$ cat src/rtl/haar_pkg.sv
// Shared types and sizing helpers for the streaming Haar transform.
// Optional build macro used by this design: HAAR_NORM_EN (normalised butterflies).
package haar_pkg;

    typedef enum logic [1:0] {
        LOAD    = 2'd0,
        COMPUTE = 2'd1,
        OUTPUT  = 2'd2
    } state_t;

    // Ceiling log2 for elaboration-time sizing; clog2(1) = 0.
    function automatic int clog2(input int v);
        int r;
        r = 0;
        while ((1 << r) < v) r++;
        return r;
    endfunction

    // Width of the sample/coefficient index counter for an N-point block.
    function automatic int cnt_w(input int n);
        return clog2(n);
    endfunction

    // Width of the level counter; must be able to hold 0..levels.
    function automatic int lvl_w(input int levels);
        return clog2(levels + 1);
    endfunction

endpackage

$ cat src/rtl/haar_butterfly.sv
// One Haar butterfly: low band and high band of a sample pair.
// HAAR_NORM_EN defined: both bands are halved with floor (arithmetic shift).
// HAAR_NORM_EN undefined: plain sum and difference.
module haar_butterfly #(
    parameter int OW = 12
) (
    input  logic signed [OW-1:0] a,
    input  logic signed [OW-1:0] b,
    output logic signed [OW-1:0] lo,
    output logic signed [OW-1:0] hi
);

`ifdef HAAR_NORM_EN
    logic signed [OW:0] sum;
    logic signed [OW:0] dif;

    // Widen by one bit before halving so the floor is exact.
    always_comb begin
        sum = {a[OW-1], a} + {b[OW-1], b};
        dif = {a[OW-1], a} - {b[OW-1], b};
        lo  = OW'(sum >>> 1);
        hi  = OW'(dif >>> 1);
    end
`else
    // Coefficient width is sized so the full-precision result always fits.
    always_comb begin
        lo = a + b;
        hi = a - b;
    end
`endif

endmodule

$ cat src/rtl/haar_stream_xform.sv
// Streaming N-point, LEVELS-level Haar decomposition.
// Loads N pixels, runs one in-place butterfly level per clock, then streams
// coefficients out in Mallat order. Honours HAAR_NORM_EN via haar_butterfly.
//
// state   | meaning
// LOAD    | accepting pixels into the buffer
// COMPUTE | one butterfly level per cycle over the active low band
// OUTPUT  | streaming buffer contents downstream
module haar_stream_xform
    import haar_pkg::*;
#(
    parameter int DW     = 8,
    parameter int N      = 8,
    parameter int LEVELS = 3,
    // Derived coefficient width; leave at its default.
    parameter int OW     = DW + LEVELS + 1
) (
    input  logic                 clk,
    input  logic                 rst,
    input  logic                 in_valid,
    output logic                 in_ready,
    input  logic [DW-1:0]        in_data,
    output logic                 out_valid,
    input  logic                 out_ready,
    output logic signed [OW-1:0] out_data,
    output logic                 out_last,
    output logic                 busy
);

    localparam int CNT_W = cnt_w(N);
    localparam int LVL_W = lvl_w(LEVELS);

    state_t                state_q, state_d;
    logic [CNT_W-1:0]      cnt_q;
    logic [CNT_W-1:0]      cnt_inc;
    logic [LVL_W-1:0]      lvl_q;
    logic signed [OW-1:0]  mem_q [N];
    logic signed [OW-1:0]  mem_d [N];
    logic signed [OW-1:0]  lo    [N/2];
    logic signed [OW-1:0]  hi    [N/2];
    logic                  in_fire, out_fire, cnt_end, lvl_end;

    assign in_fire  = in_valid && in_ready;
    assign out_fire = out_valid && out_ready;
    assign cnt_end  = (cnt_q == CNT_W'(N - 1));
    assign lvl_end  = (lvl_q == LVL_W'(LEVELS - 1));
    assign cnt_inc  = cnt_q + CNT_W'(1);

    // Fixed pairing (2i, 2i+1); only the active low band is written back.
    for (genvar g = 0; g < N / 2; g++) begin : g_bf
        haar_butterfly #(.OW(OW)) u_bf (
            .a  (mem_q[2*g]),
            .b  (mem_q[2*g+1]),
            .lo (lo[g]),
            .hi (hi[g])
        );
    end

    // Next buffer contents for one level: lows to [0,M/2), highs to [M/2,M).
    always_comb begin
        int               half;
        logic [CNT_W-1:0] hidx;
        for (int j = 0; j < N; j++) mem_d[j] = mem_q[j];
        half = (N / 2) >> lvl_q;
        hidx = '0;
        for (int i = 0; i < N / 2; i++) begin
            if (i < half) begin
                hidx        = CNT_W'(i + half);
                mem_d[i]    = lo[i];
                mem_d[hidx] = hi[i];
            end
        end
    end

    // State register.
    always_ff @(posedge clk) begin
        if (rst) state_q <= LOAD;
        else     state_q <= state_d;
    end

    // Next-state logic.
    always_comb begin
        state_d = state_q;
        case (state_q)
            LOAD:    if (in_fire && cnt_end)           state_d = COMPUTE;
            COMPUTE: if (lvl_end)                      state_d = OUTPUT;
            OUTPUT:  if (out_fire && out_last)         state_d = LOAD;
            default:                                   state_d = LOAD;
        endcase
    end

    // Handshake and status outputs; in_ready is held low during reset.
    always_comb begin
        in_ready = (state_q == LOAD) && !rst;
        busy     = (state_q != LOAD);
    end

    // Buffer, counters and registered output stage.
    always_ff @(posedge clk) begin
        if (rst) begin
            for (int j = 0; j < N; j++) mem_q[j] <= '0;
            cnt_q     <= '0;
            lvl_q     <= '0;
            out_valid <= 1'b0;
            out_data  <= '0;
            out_last  <= 1'b0;
        end else begin
            case (state_q)
                LOAD: begin
                    if (in_fire) begin
                        mem_q[cnt_q] <= {{(OW-DW){1'b0}}, in_data};
                        if (cnt_end) begin
                            cnt_q <= '0;
                            lvl_q <= '0;
                        end else begin
                            cnt_q <= cnt_inc;
                        end
                    end
                end
                COMPUTE: begin
                    for (int j = 0; j < N; j++) mem_q[j] <= mem_d[j];
                    lvl_q <= lvl_q + LVL_W'(1);
                end
                OUTPUT: begin
                    // First OUTPUT cycle primes the output register from buf[0].
                    if (!out_valid) begin
                        out_valid <= 1'b1;
                        out_data  <= mem_q[cnt_q];
                        out_last  <= cnt_end;
                    end else if (out_ready) begin
                        if (out_last) begin
                            out_valid <= 1'b0;
                            out_last  <= 1'b0;
                            cnt_q     <= '0;
                        end else begin
                            cnt_q     <= cnt_inc;
                            out_data  <= mem_q[cnt_inc];
                            out_last  <= (cnt_inc == CNT_W'(N - 1));
                        end
                    end
                end
                default: ;
            endcase
        end
    end

endmodule
$ cat config.mk
export PLATFORM = ihp-sg13g2
export DESIGN_NAME = haar_stream_xform
export DESIGN_NICKNAME = d
export VERILOG_FILES = /design/src/rtl/haar_pkg.sv /design/src/rtl/haar_butterfly.sv /design/src/rtl/haar_stream_xform.sv
export SDC_FILE = /design/constraint.sdc
export NUM_CORES = 1
export LEC_CHECK = 0
export BUFFER_PORTS_ARGS = -buffer_cell sg13g2_buf_1
export CORE_MARGIN = 17
export CORE_UTILIZATION = 50
export DETAILED_ROUTE_END_ITERATION = 8
export PLACE_DENSITY = 0.66
export SYNTH_ARGS = -nofsm -noshare
export SYNTH_HDL_FRONTEND = slang
export SYNTH_SLANG_ARGS = --single-unit
$ cat constraint.sdc
create_clock -name clk -period 1.85 [get_ports clk]
set_input_delay 0.0925 -clock clk [delete_from_list [all_inputs] [get_ports clk]]
set_output_delay 0.0925 -clock clk [all_outputs]
set_load 0.01 [all_outputs]
==> results.yml, run 1 <==
setup_path:
  r2r_end: "mem_q[2][10]$_SDFFE_PP0P_"
  reg2reg_slack_ps: -110
  cp_cell_sequence: "buf_8, nand2b_2, a221oi_1, a21oi_1, a22oi_1, nor4_1, nor4_1, buf_2, buf_1, nor2_1, nor2_2, xnor2_1, o21ai_1, a21o_1"
  slowest_delay_ps: 200
  critPathCaptureType: "flip-flop"
  cp_slowest_cell: "dfrbpq_2"
  cpMostUsedCell: "nor4_1"
  reg2reg_depth: 14
  worst-setup-path-type: "reg2reg"
  crit_fanout: 6
  crit_required_ps: 2110
  arrival_ps: 2220
  r2r-start: "mem_q[0][0]$_DFFE_PP_"
  startpoint_type: "flip-flop"
hold_path:
  worstHoldStart: "rst"
  min_path_cells: 3
  hold_path.class: "in2reg"
  whs_endpoint: "state_q[0]$_SDFFE_PP0P_"
yosys:
  synthSimpleGateAreaFrac: 0.236
  yosys_warnings: 1
  synth_comb_area_leader: "simple AND/OR/NAND/NOR gates"
  synth.mux.area_fraction: 0.0926
  syn_area_per_cell_um2: 13.2
  synth_cell_types: 37
  synth_xor_area_frac: 0.0793
  ys.flop_type: "dfrbpq_1"
  ys_seq_elements: 120
  synth-compound-area-share: 0.200
  synth_cells: 1614
  ys_seq_area_frac: 0.277
  netlist_area_mm2: 0.0212
cts:
  cts_sinks: 120
  clockRootBuffer: "buf_8"
  clkTransAtPathRegs_ps: 30
  numCtsBuffers: 49
  htreeDepth: 5
  clock_latency_ps: 370
  cts_tree: "built"
  clockBufferDepth: 3
timing:
  rsz0062_at_grt: "true"
  setup_ws_ps: -108
  finalCritPeriodShare: 1.06
  setup_viol: 12
  slew_violations: 0
  skew_ps: 10.7
  worst_pin_slew_ps: 457
  hold_viol: 0
  fmax_mhz: 511
  maxSlewHeadroom: 0.818
  drv_fanout: 1
  min_period_ps: 1960
  holdWs_ps: 78.9
final_layout:
  multi_input_area_mm2: 0.0131
  n_antenna_cell: 0
  synthToLayoutAreaGrowth_pct: 14.9
  ff_latch_area_mm2: 0.00590
  final_nets: 1909
  layout-drive-gt1-share: 0.0867
  num-fill-cells: 2378
placement:
  place.gp.congestion: 0.497
  hpwl_um: 43400
  port_buffers: 27
outcome:
  status: "finished with violations"
  violations: "max-fanout violations, negative setup slack"
power:
  ir_drop_mv: 4.96
  p_int_w: 0.00635
  power_density_mw_per_mm2: 320
  comb_power_share: 0.069
  power_frac_seq: 0.458
  p_clk_frac: 0.473
  p_switching_w: 0.00146
  finalPower_w: 0.00781
  swShare: 0.187
  leakagePower_nw: 1210
grt:
  busiest_layer: "Metal2"
  grt_pass1_wl_um: 82000
  grt.metal3_usage: 0.209
  antenna_found_initial: 0
  track_usage: 0.124
  grt_use_metal4: 0.00387
  grt_max_degree: 17
  grt_pass1_vias: 11800
  grt.overflow.total: 0
  metal2_usage: 0.290
floorplan:
  taps: 0
  die_x_um: 240
  ios: 28
  die_h_um: 240
  start_util: 0.506
  coreArea_mm2: 0.0419
  rows: 54
  die-area_mm2: 0.0576
routing:
  vias: 12500
  wl_um: 55300
  post_drt_wl_per_cell_um: 29.1
  viasPerCell: 6.54
  first_pass_iters: 5
  drtAntennaViolNets: 0
  drt_iter0_drc: 880
  drc_errors: 0
run:
  cap_violations: 0
-- worst max-delay path, delay by kind of cell, from the launching register on --
kind / cells / cell delay, ps
flops: 1 / 200
compound gates: 5 / 730
buf+inv: 3 / 310
simple gates: 5 / 470
xor+xnor: 1 / 140
-- cells in the final DEF, fill, tap and decap left out, types with 4 or more instances in the layout --
cell,synthesis,final
buf_1,170,269
nand2_1,177,175
nor2_1,176,172
o21ai_1,165,165
a21oi_1,136,127
tiehi,1,120
dfrbpq_1,120,107
xnor2_1,78,78
inv_1,68,74
a22oi_1,64,64
buf_2,20,47
nand2b_1,48,45
nor3_1,47,44
mux4_1,42,42
xor2_1,38,38
buf_8,14,38
a221oi_1,35,35
nand3_1,29,29
nor2b_1,33,26
and2_1,26,24
a21o_1,22,22
mux2_1,19,19
buf_16,5,16
nor4_1,19,15
or2_1,14,14
nand3b_1,14,14
dfrbpq_2,0,13
a21oi_2,2,11
nand4_1,8,8
nor2b_2,0,7
nor2_2,2,6
inv_2,3,5
or3_1,5,5
buf_4,5,5
nor4_2,0,4
or4_1,4,4
-- cell type report --
cell class | count | area share
Multi-Input combinational cell | 1208 | 0.537
Tie cell | 120 | 0.0357
Timing Repair Buffer | 327 | 0.106
Sequential cell | 120 | 0.242
Clock buffer | 49 | 0.0617
Inverter | 71 | 0.0162
Clock inverter | 8 | 0.00179
-- routing by layer --
layer	share of wire	up-vias	wire (um)
Metal5	0.0036	-	200
Metal4	0.067	10	3720
Metal3	0.46	547	25700
Metal2	0.46	5821	25700
Metal1	-	6076	-
-- repair_timing --
| action | 4_1_cts | 5_1_grt |
|---|---|---|
| pin swaps | 20 | 63 |
| hold buffers | 1 | 0 |
| endpoints found under the hold margin | 1 | 0 |
| setup buffers | 27 | 28 |
| gates cloned | 0 | 0 |
| endpoints found under the setup margin | 11 | 36 |
| resized for setup | 13 | 61 |
-- registers in the layout, summed over array words and instances, names as in the netlist, named ones only --
register and cells:
out_data 12, lvl_q 2, mem_q 96, out_valid 1, out_last 1, state_q 2
cnt_q 3
-- kinds of logic after synthesis --
kind of cell,count (synthesis)
other cells,1
compound gates,424
simple gates,606
mux,62
flops,120
xor+xnor,116
buf+inv,285
-- how the worst max path moves through the flow --
stage / start / endpoint / slack [ps] / cells past startpoint
floorplan: mem_q[7][0]$_DFFE_PP_ / mem_q[7][11]$_SDFFE_PP0P_ / 30 / 14
global placement: mem_q[6][1]$_DFFE_PP_ / mem_q[3][11]$_SDFFE_PP0P_ / -90 / 11
detailed placement: mem_q[6][1]$_DFFE_PP_ / mem_q[3][11]$_SDFFE_PP0P_ / -90 / 11
CTS: mem_q[0][0]$_DFFE_PP_ / mem_q[0][10]$_SDFFE_PP0P_ / 3 / 11
global route: mem_q[0][0]$_DFFE_PP_ / mem_q[2][11]$_SDFFE_PP0P_ / -160 / 14
finish: mem_q[0][0]$_DFFE_PP_ / mem_q[2][10]$_SDFFE_PP0P_ / -110 / 14
-- power by group through the flow --
stage / sequential, W / clock (W) / combinational [W]
CTS: 0.00357 / 0.00370 / 0.000507
floorplan: 0.00359 / 0 / 0.000403
global route: 0.00358 / 0.00385 / 0.000580
finish: 0.00358 / 0.00369 / 0.000539
detailed placement: 0.00360 / 0 / 0.000494
global placement: 0.00360 / 0 / 0.000489
-- Yosys cell counts, types with 20 or more instances --
cell type,n,share of area
o21ai_1,165,0.071
and2_1,26,0.011
a221oi_1,35,0.024
nor2b_1,33,0.014
buf_2,20,0.0085
nor3_1,47,0.020
a21oi_1,136,0.058
nand2_1,177,0.061
nand3_1,29,0.012
nor2_1,176,0.060
dfrbpq_1,120,0.28
a21o_1,22,0.013
nand2b_1,48,0.021
xor2_1,38,0.026
mux4_1,42,0.075
inv_1,68,0.017
buf_1,170,0.058
xnor2_1,78,0.053
a22oi_1,64,0.033
-- stage by stage --
| stage | setup slack, ps | utilization | cell area, um^2 | TNS [ps] | instances |
|---|---|---|---|---|---|
| after floorplan | 34.3 | - | 22100 | 0 | 1733 |
| after global placement | -86.4 | 0.528 | 22200 | -176 | 1794 |
| after detailed placement | -90.3 | 0.528 | 22200 | -355 | 1794 |
| after CTS | 3.23 | 0.572 | 24000 | 0 | 1879 |
| after global routing | -163 | 0.582 | 24400 | -2220 | 1903 |
| final | -108 | 0.582 | 24400 | -395 | 1903 |
Note: power is estimated with default switching activity, not from simulation.
==> inputs of run 2 (changes only) <==
--- a/config.mk
+++ b/config.mk
@@ -12,4 +12,5 @@
 export PLACE_DENSITY = 0.66
 export SYNTH_ARGS = -nofsm -noshare
 export SYNTH_HDL_FRONTEND = slang
+export SYNTH_HIERARCHICAL = 1
 export SYNTH_SLANG_ARGS = --single-unit
==> run 2 against run 1 <==
Effect of this change: the flow still finishes with violations (max-fanout violations, negative setup slack); critical endpoint is now mem_q[3][10]$_SDFFE_PP0P_; highest routed layer unchanged; hold slack got worse by 58 ps; fmax decreased by 10%; wire length decreased by 9.2%; critical path depth increased by 3.
==> results.yml, run 2 <==
setup_path:
  arrival_ps: 2420
  startpoint_type: "flip-flop"
  critPathCaptureType: "flip-flop"
  crit_required_ps: 2100
  worst-setup-path-type: "reg2reg"
  r2r_end: "mem_q[3][10]$_SDFFE_PP0P_"
  r2r-start: "mem_q[6][1]$_DFFE_PP_"
  reg2reg_depth: 17
  crit_start: "mem_q[6][1]$_DFFE_PP_"
  crit_fanout: 5
  reg2reg_slack_ps: -330
  endpoint: "mem_q[3][10]$_SDFFE_PP0P_"
yosys:
  ys_top_cells_by_area: "dfrbpq_1, mux4_1, nand2_1"
  synth_common_cells: "nand2_1, o21ai_1, dfrbpq_1, a21oi_1, nor2_1"
  synth.mux.area_fraction: 0.103
  synth_area_leader_cell: "dfrbpq_1"
  synth.most_common_cell: "nand2_1"
  synth_top_area_frac: 0.297
  synth_xor_area_frac: 0.0829
  ys.flop_type: "dfrbpq_1"
  ys_seq_elements: 120
  synth_comb_area_leader: "simple AND/OR/NAND/NOR gates"
  yosys_warnings: 7
  synth-compound-area-share: 0.191
  synth_cell_types: 35
  netlist_area_mm2: 0.0198
  syn_area_per_cell_um2: 13.7
  ys_seq_area_frac: 0.297
  synthSimpleGateAreaFrac: 0.260
  synth_cells: 1442
placement:
  place.gp.congestion: 0.498
  port_buffers: 27
  hpwl_um: 38800
  dp.cells: 1765
  post-place-ws_ps: -171
routing:
  drtAntennaViolNets: 0
  viasPerCell: 6.18
  drc_errors: 0
  drt_iter0_drc: 787
  wl_um: 50200
  post_drt_wl_per_cell_um: 26.6
  vias: 11700
  first_pass_iters: 5
  wl_metal2_um: 24300
  wl_metal4_um: 2710
  wl_metal3_um: 23200
timing:
  skew_ps: 21.8
  drv_fanout: 1
  maxSlewHeadroom: 0.826
  finalCritPeriodShare: 1.18
  setup_viol: 18
  setup_ws_ps: -326
  rsz0062_at_grt: "true"
  fmax_mhz: 460
  worst_pin_slew_ps: 437
  fin_tns_setup_ps: -1900
  hold_viol: 0
  min_period_ps: 2180
  slew_violations: 0
floorplan:
  die_h_um: 233
  die_x_um: 233
  die-area_mm2: 0.0543
  coreArea_mm2: 0.0390
  start_util: 0.508
  ios: 28
  taps: 0
  rows: 52
power:
  power_density_mw_per_mm2: 317
  p_int_w: 0.00636
  p_clk_frac: 0.477
  power_frac_seq: 0.458
  p_switching_w: 0.00145
  swShare: 0.185
  comb_power_share: 0.065
  leakagePower_nw: 1020
  ir_drop_mv: 11.8
grt:
  antenna_found_initial: 0
  track_usage: 0.121
  grt_pass1_wl_um: 76800
  grt.overflow.total: 0
  grt_pass1_vias: 11400
  grt_max_degree: 17
final_layout:
  largest_reg_flops: 96
  final_common_cell: "buf_1"
  synthToLayoutAreaGrowth_pct: 24.5
  layout_common_cells: "buf_1, nand2_1, o21ai_1"
  final_nets: 1889
  layout-drive-gt1-share: 0.112
  top_regs: "mem_q: 96 flops, out_data: 12 flops, cnt_q: 3 flops"
  regMostFlops: "mem_q"
  n_antenna_cell: 0
  final_cells: 1885
cts:
  clkTransAtPathRegs_ps: 20
  numCtsBuffers: 49
  cts_tree: "built"
  clockRootBuffer: "buf_8"
  htreeDepth: 5
  clock_latency_ps: 380
  cts_sinks: 120
  clockBufferDepth: 3
run:
  cap_violations: 0
outcome:
  status: "finished with violations"
  violations: "max-fanout violations, negative setup slack"
hold_path:
  worstHoldStart: "in_data[2]"
  hold_path.class: "in2reg"
## run 2: power groups by stage
stage                     registers [W]  clock network [W]  logic [W]
after floorplan                 0.00360                  0   0.000341
after global placement          0.00360                  0   0.000459
after detailed placement        0.00360                  0   0.000465
after CTS                       0.00357            0.00373   0.000484
after global routing            0.00358            0.00391   0.000554
final                           0.00357            0.00372   0.000509
## run 2: how the worst min path moves through the flow
stage                                    end  slack [ps]  depth (start not counted)
floorplan              out_last$_SDFFE_PP0P_         260                          3
global placement    out_data[6]$_SDFFE_PP0P_         270                          2
detailed placement  out_data[6]$_SDFFE_PP0P_         280                          2
CTS                    mem_q[7][5]$_DFFE_PP_           3                          3
global route           mem_q[5][7]$_DFFE_PP_           4                          3
finish                 mem_q[5][2]$_DFFE_PP_          20                          3
## run 2: logic make-up (layout without fill, tap and decap cells)
family,after synthesis,in the layout
XOR/XNOR,113,113
AO/OA/AOI/OAI,383,383
multiplexers,60,60
buffers and inverters,156,480
AND/OR/NAND/NOR,609,609
flip-flops,120,120
other,1,120
## run 2: layer usage
| metal | part of all wire | up-vias | GRT usage |
|---|---|---|---|
| Metal5 | 0.00020 | - | 0 |
| Metal4 | 0.054 | 4 | 0.00401 |
| Metal3 | 0.46 | 427 | 0.201 |
| Metal2 | 0.48 | 5247 | 0.287 |
| Metal1 | - | 5978 | - |
## run 2: area by class of cell
| cell class | instances | area (um^2) |
|---|---|---|
| fillers | 2095 | 14300 |
| repair buffers | 368 | 2940 |
| clock inverters | 8 | 43.5 |
| inverters | 53 | 294 |
| flip-flops and latches | 120 | 5910 |
| tie cells | 120 | 871 |
| multi-input cells | 1165 | 13100 |
| clock buffers | 51 | 1520 |
## run 2: worst max-delay path, cell delays in order, from the launching register on
cell and delay [ps]:
dfrbpq_2 180, nand3_1 90, buf_1 90, a221oi_1 140, buf_2 140, o21ai_1 70, buf_2 110, o21ai_1 110
nand3_1 150, a221oi_1 230, a21o_1 160, o21ai_1 60, xnor2_1 150, nor2b_1 140, a21oi_1 40, nor2_1 70
a21oi_1 40, nor2_1 60
## run 2: timing repair
action / CTS / global route
endpoints found under the hold margin: 2 / 0
hold buffers: 1 / 0
pin swaps: 48 / 56
resized for setup: 30 / 89
endpoints found under the setup margin: 26 / 38
setup buffers: 42 / 30
## run 2: stage by stage
stage,utilization,hold slack [ps],power [W],cell area (um^2)
floorplan,-,260,0.00394,20700
finish,0.632,20.7,0.00780,24600
global placement,0.565,274,0.00406,22000
CTS,0.619,2.59,0.00779,24100
detailed placement,0.565,278,0.00406,22000
global route,0.632,4.09,0.00804,24600
==> inputs of run 3 (changes only) <==
--- a/config.mk
+++ b/config.mk
@@ -9,6 +9,7 @@
 export CORE_MARGIN = 17
 export CORE_UTILIZATION = 50
 export DETAILED_ROUTE_END_ITERATION = 8
+export MAX_ROUTING_LAYER = Metal4
 export PLACE_DENSITY = 0.66
 export SYNTH_ARGS = -nofsm -noshare
 export SYNTH_HDL_FRONTEND = slang
==> run 3 against run 2 <==
Effect of this change: the run still ends with max-fanout violations, negative setup slack unresolved; non-clock buffer count increased by 1; die area unchanged; combinational power about the same; register-to-register slack improved by 30 ps; largest cell class unchanged; utilization about the same; sequential cell count unchanged; critical path type unchanged; sequential share of layout area about the same; via count increased by 0.45%; first-iteration DRC count increased by 8.8%.
==> results.yml, run 3 (synthesized netlist as in run 2, its figures left out) <==
placement:
  port_buffers: 27
  dp.cells: 1765
  post-place-ws_ps: -171
  place.gp.congestion: 0.614
  hpwl_um: 38800
setup_path:
  crit_required_ps: 2100
  reg2reg_slack_ps: -290
  critPathBufInv: 3
  startpoint_type: "flip-flop"
  crit_fanout: 5
  cp_top_family: "compound AO/OA/AOI/OAI gates"
  cp_slowest_cell: "a221oi_1"
  slowest_delay_ps: 220
  arrival_ps: 2390
  cpMostUsedCell: "o21ai_1"
  cp_cell_sequence: "nand3_1, buf_1, a221oi_1, buf_2, o21ai_1, buf_2, o21ai_1, nand3_1, a221oi_1, a21o_1, o21ai_1, xnor2_1, nor2b_1, a21oi_1, nor2_1, a21oi_1, nor2_1"
  worst-setup-path-type: "reg2reg"
  critPathCaptureType: "flip-flop"
floorplan:
  rows: 52
  die_h_um: 233
  coreArea_mm2: 0.0390
  die-area_mm2: 0.0543
  start_util: 0.508
  ios: 28
  die_x_um: 233
  taps: 0
final_layout:
  utilization: 0.633
  num-fill-cells: 2094
  final_nets: 1890
  final_common_cell: "buf_1"
  largest_reg_flops: 96
  final_cells: 1886
  regMostFlops: "mem_q"
  n_antenna_cell: 0
  top_regs: "mem_q: 96 flops, out_data: 12 flops, cnt_q: 3 flops"
  layout_common_cells: "buf_1, nand2_1, o21ai_1"
  synthToLayoutAreaGrowth_pct: 24.5
  layout-drive-gt1-share: 0.112
cts:
  clockRootBuffer: "buf_8"
  clockBufferDepth: 3
  htreeDepth: 5
  cts_tree: "built"
  clkTransAtPathRegs_ps: 20
  clock_latency_ps: 380
  numCtsBuffers: 49
  cts_sinks: 120
timing:
  worst_pin_slew_ps: 418
  skew_ps: 20.3
  finalCritPeriodShare: 1.16
  setup_viol: 18
  rsz0062_at_grt: "true"
  holdWs_ps: 29.5
  min_period_ps: 2140
  fin_tns_setup_ps: -1920
  maxSlewHeadroom: 0.833
  drv_fanout: 1
  hold_viol: 0
  slew_violations: 0
  setup_ws_ps: -291
  fmax_mhz: 467
power:
  power_density_mw_per_mm2: 317
  ir_drop_mv: 11.8
  leakagePower_nw: 1020
routing:
  wl_um: 50300
  post_drt_wl_per_cell_um: 26.7
  vias: 11700
  first_pass_iters: 5
  viasPerCell: 6.21
  drtAntennaViolNets: 0
  drc_errors: 0
  drt_iter0_drc: 856
grt:
  antenna_found_initial: 0
  grt_max_degree: 17
  grt.overflow.total: 0
  track_usage: 0.167
  grt_pass1_wl_um: 77000
  grt_pass1_vias: 11500
run:
  cap_violations: 0
outcome:
  violations: "max-fanout violations, negative setup slack"
  status: "finished with violations"
hold_path:
  hold_path.class: "in2reg"
==> run 3: what timing repair did <==
| action | CTS | global route |
|---|---|---|
| endpoints found under the hold margin | 2 | 0 |
| hold buffers | 1 | 0 |
| gates resized for setup | 30 | 89 |
| pin swaps | 48 | 56 |
| setup endpoints to repair | 26 | 38 |
| setup buffers | 42 | 31 |
==> run 3: final cells by class <==
| class | instances | area (um^2) | share of cell area |
|---|---|---|---|
| Multi-Input combinational cell | 1165 | 13100 | 0.530 |
| Sequential cell | 120 | 5910 | 0.240 |
| Timing Repair Buffer | 369 | 2940 | 0.119 |
| Clock buffer | 51 | 1520 | 0.0616 |
| Tie cell | 120 | 871 | 0.0353 |
| Inverter | 53 | 294 | 0.0119 |
| Clock inverter | 8 | 43.5 | 0.00177 |
==> run 3: power breakdown <==
part | total, W | switching, W | internal, W
Combinational | 0.000510 | 0.000291 | 0.000219
Sequential | 0.00357 | 0.0000240 | 0.00355
Clock | 0.00372 | 0.00114 | 0.00259
==> run 3: per-layer routing <==
layer,GRT usage,part of all wire,wire length (um),up-vias
Metal2,0.288,0.49,24600,5303
Metal4,0.00337,0.051,2550,0
Metal3,0.201,0.46,23100,430
Metal5,-,0,0,-
Metal1,-,-,-,5976
==> run 3: final timing paths <==
path / end / start / depth (start not counted)
hold reg to reg: out_data[6]$_SDFFE_PP0P_ / out_data[6]$_SDFFE_PP0P_ / 2
hold / removal: mem_q[5][2]$_DFFE_PP_ / in_data[2] / 3
setup / recovery: mem_q[3][10]$_SDFFE_PP0P_ / mem_q[6][1]$_DFFE_PP_ / 17
setup reg to reg: mem_q[3][10]$_SDFFE_PP0P_ / mem_q[6][1]$_DFFE_PP_ / 17
==> run 3: worst reg2reg max path, delay by kind of cell (launching register included) <==
family,cells,stage delay (ps)
AOI/OAI and AO/OA,8,840
xor gates and xnor gates,1,130
buffers and inverters,3,340
DFF,1,180
and+or+nand+nor,5,510
==> run 3: stage by stage <==
stage               cell area [um^2]  total power (W)
CTS                            24100          0.00779
global placement               22000          0.00406
floorplan                      20700          0.00394
detailed placement             22000          0.00406
global route                   24700          0.00804
finish                         24700          0.00781
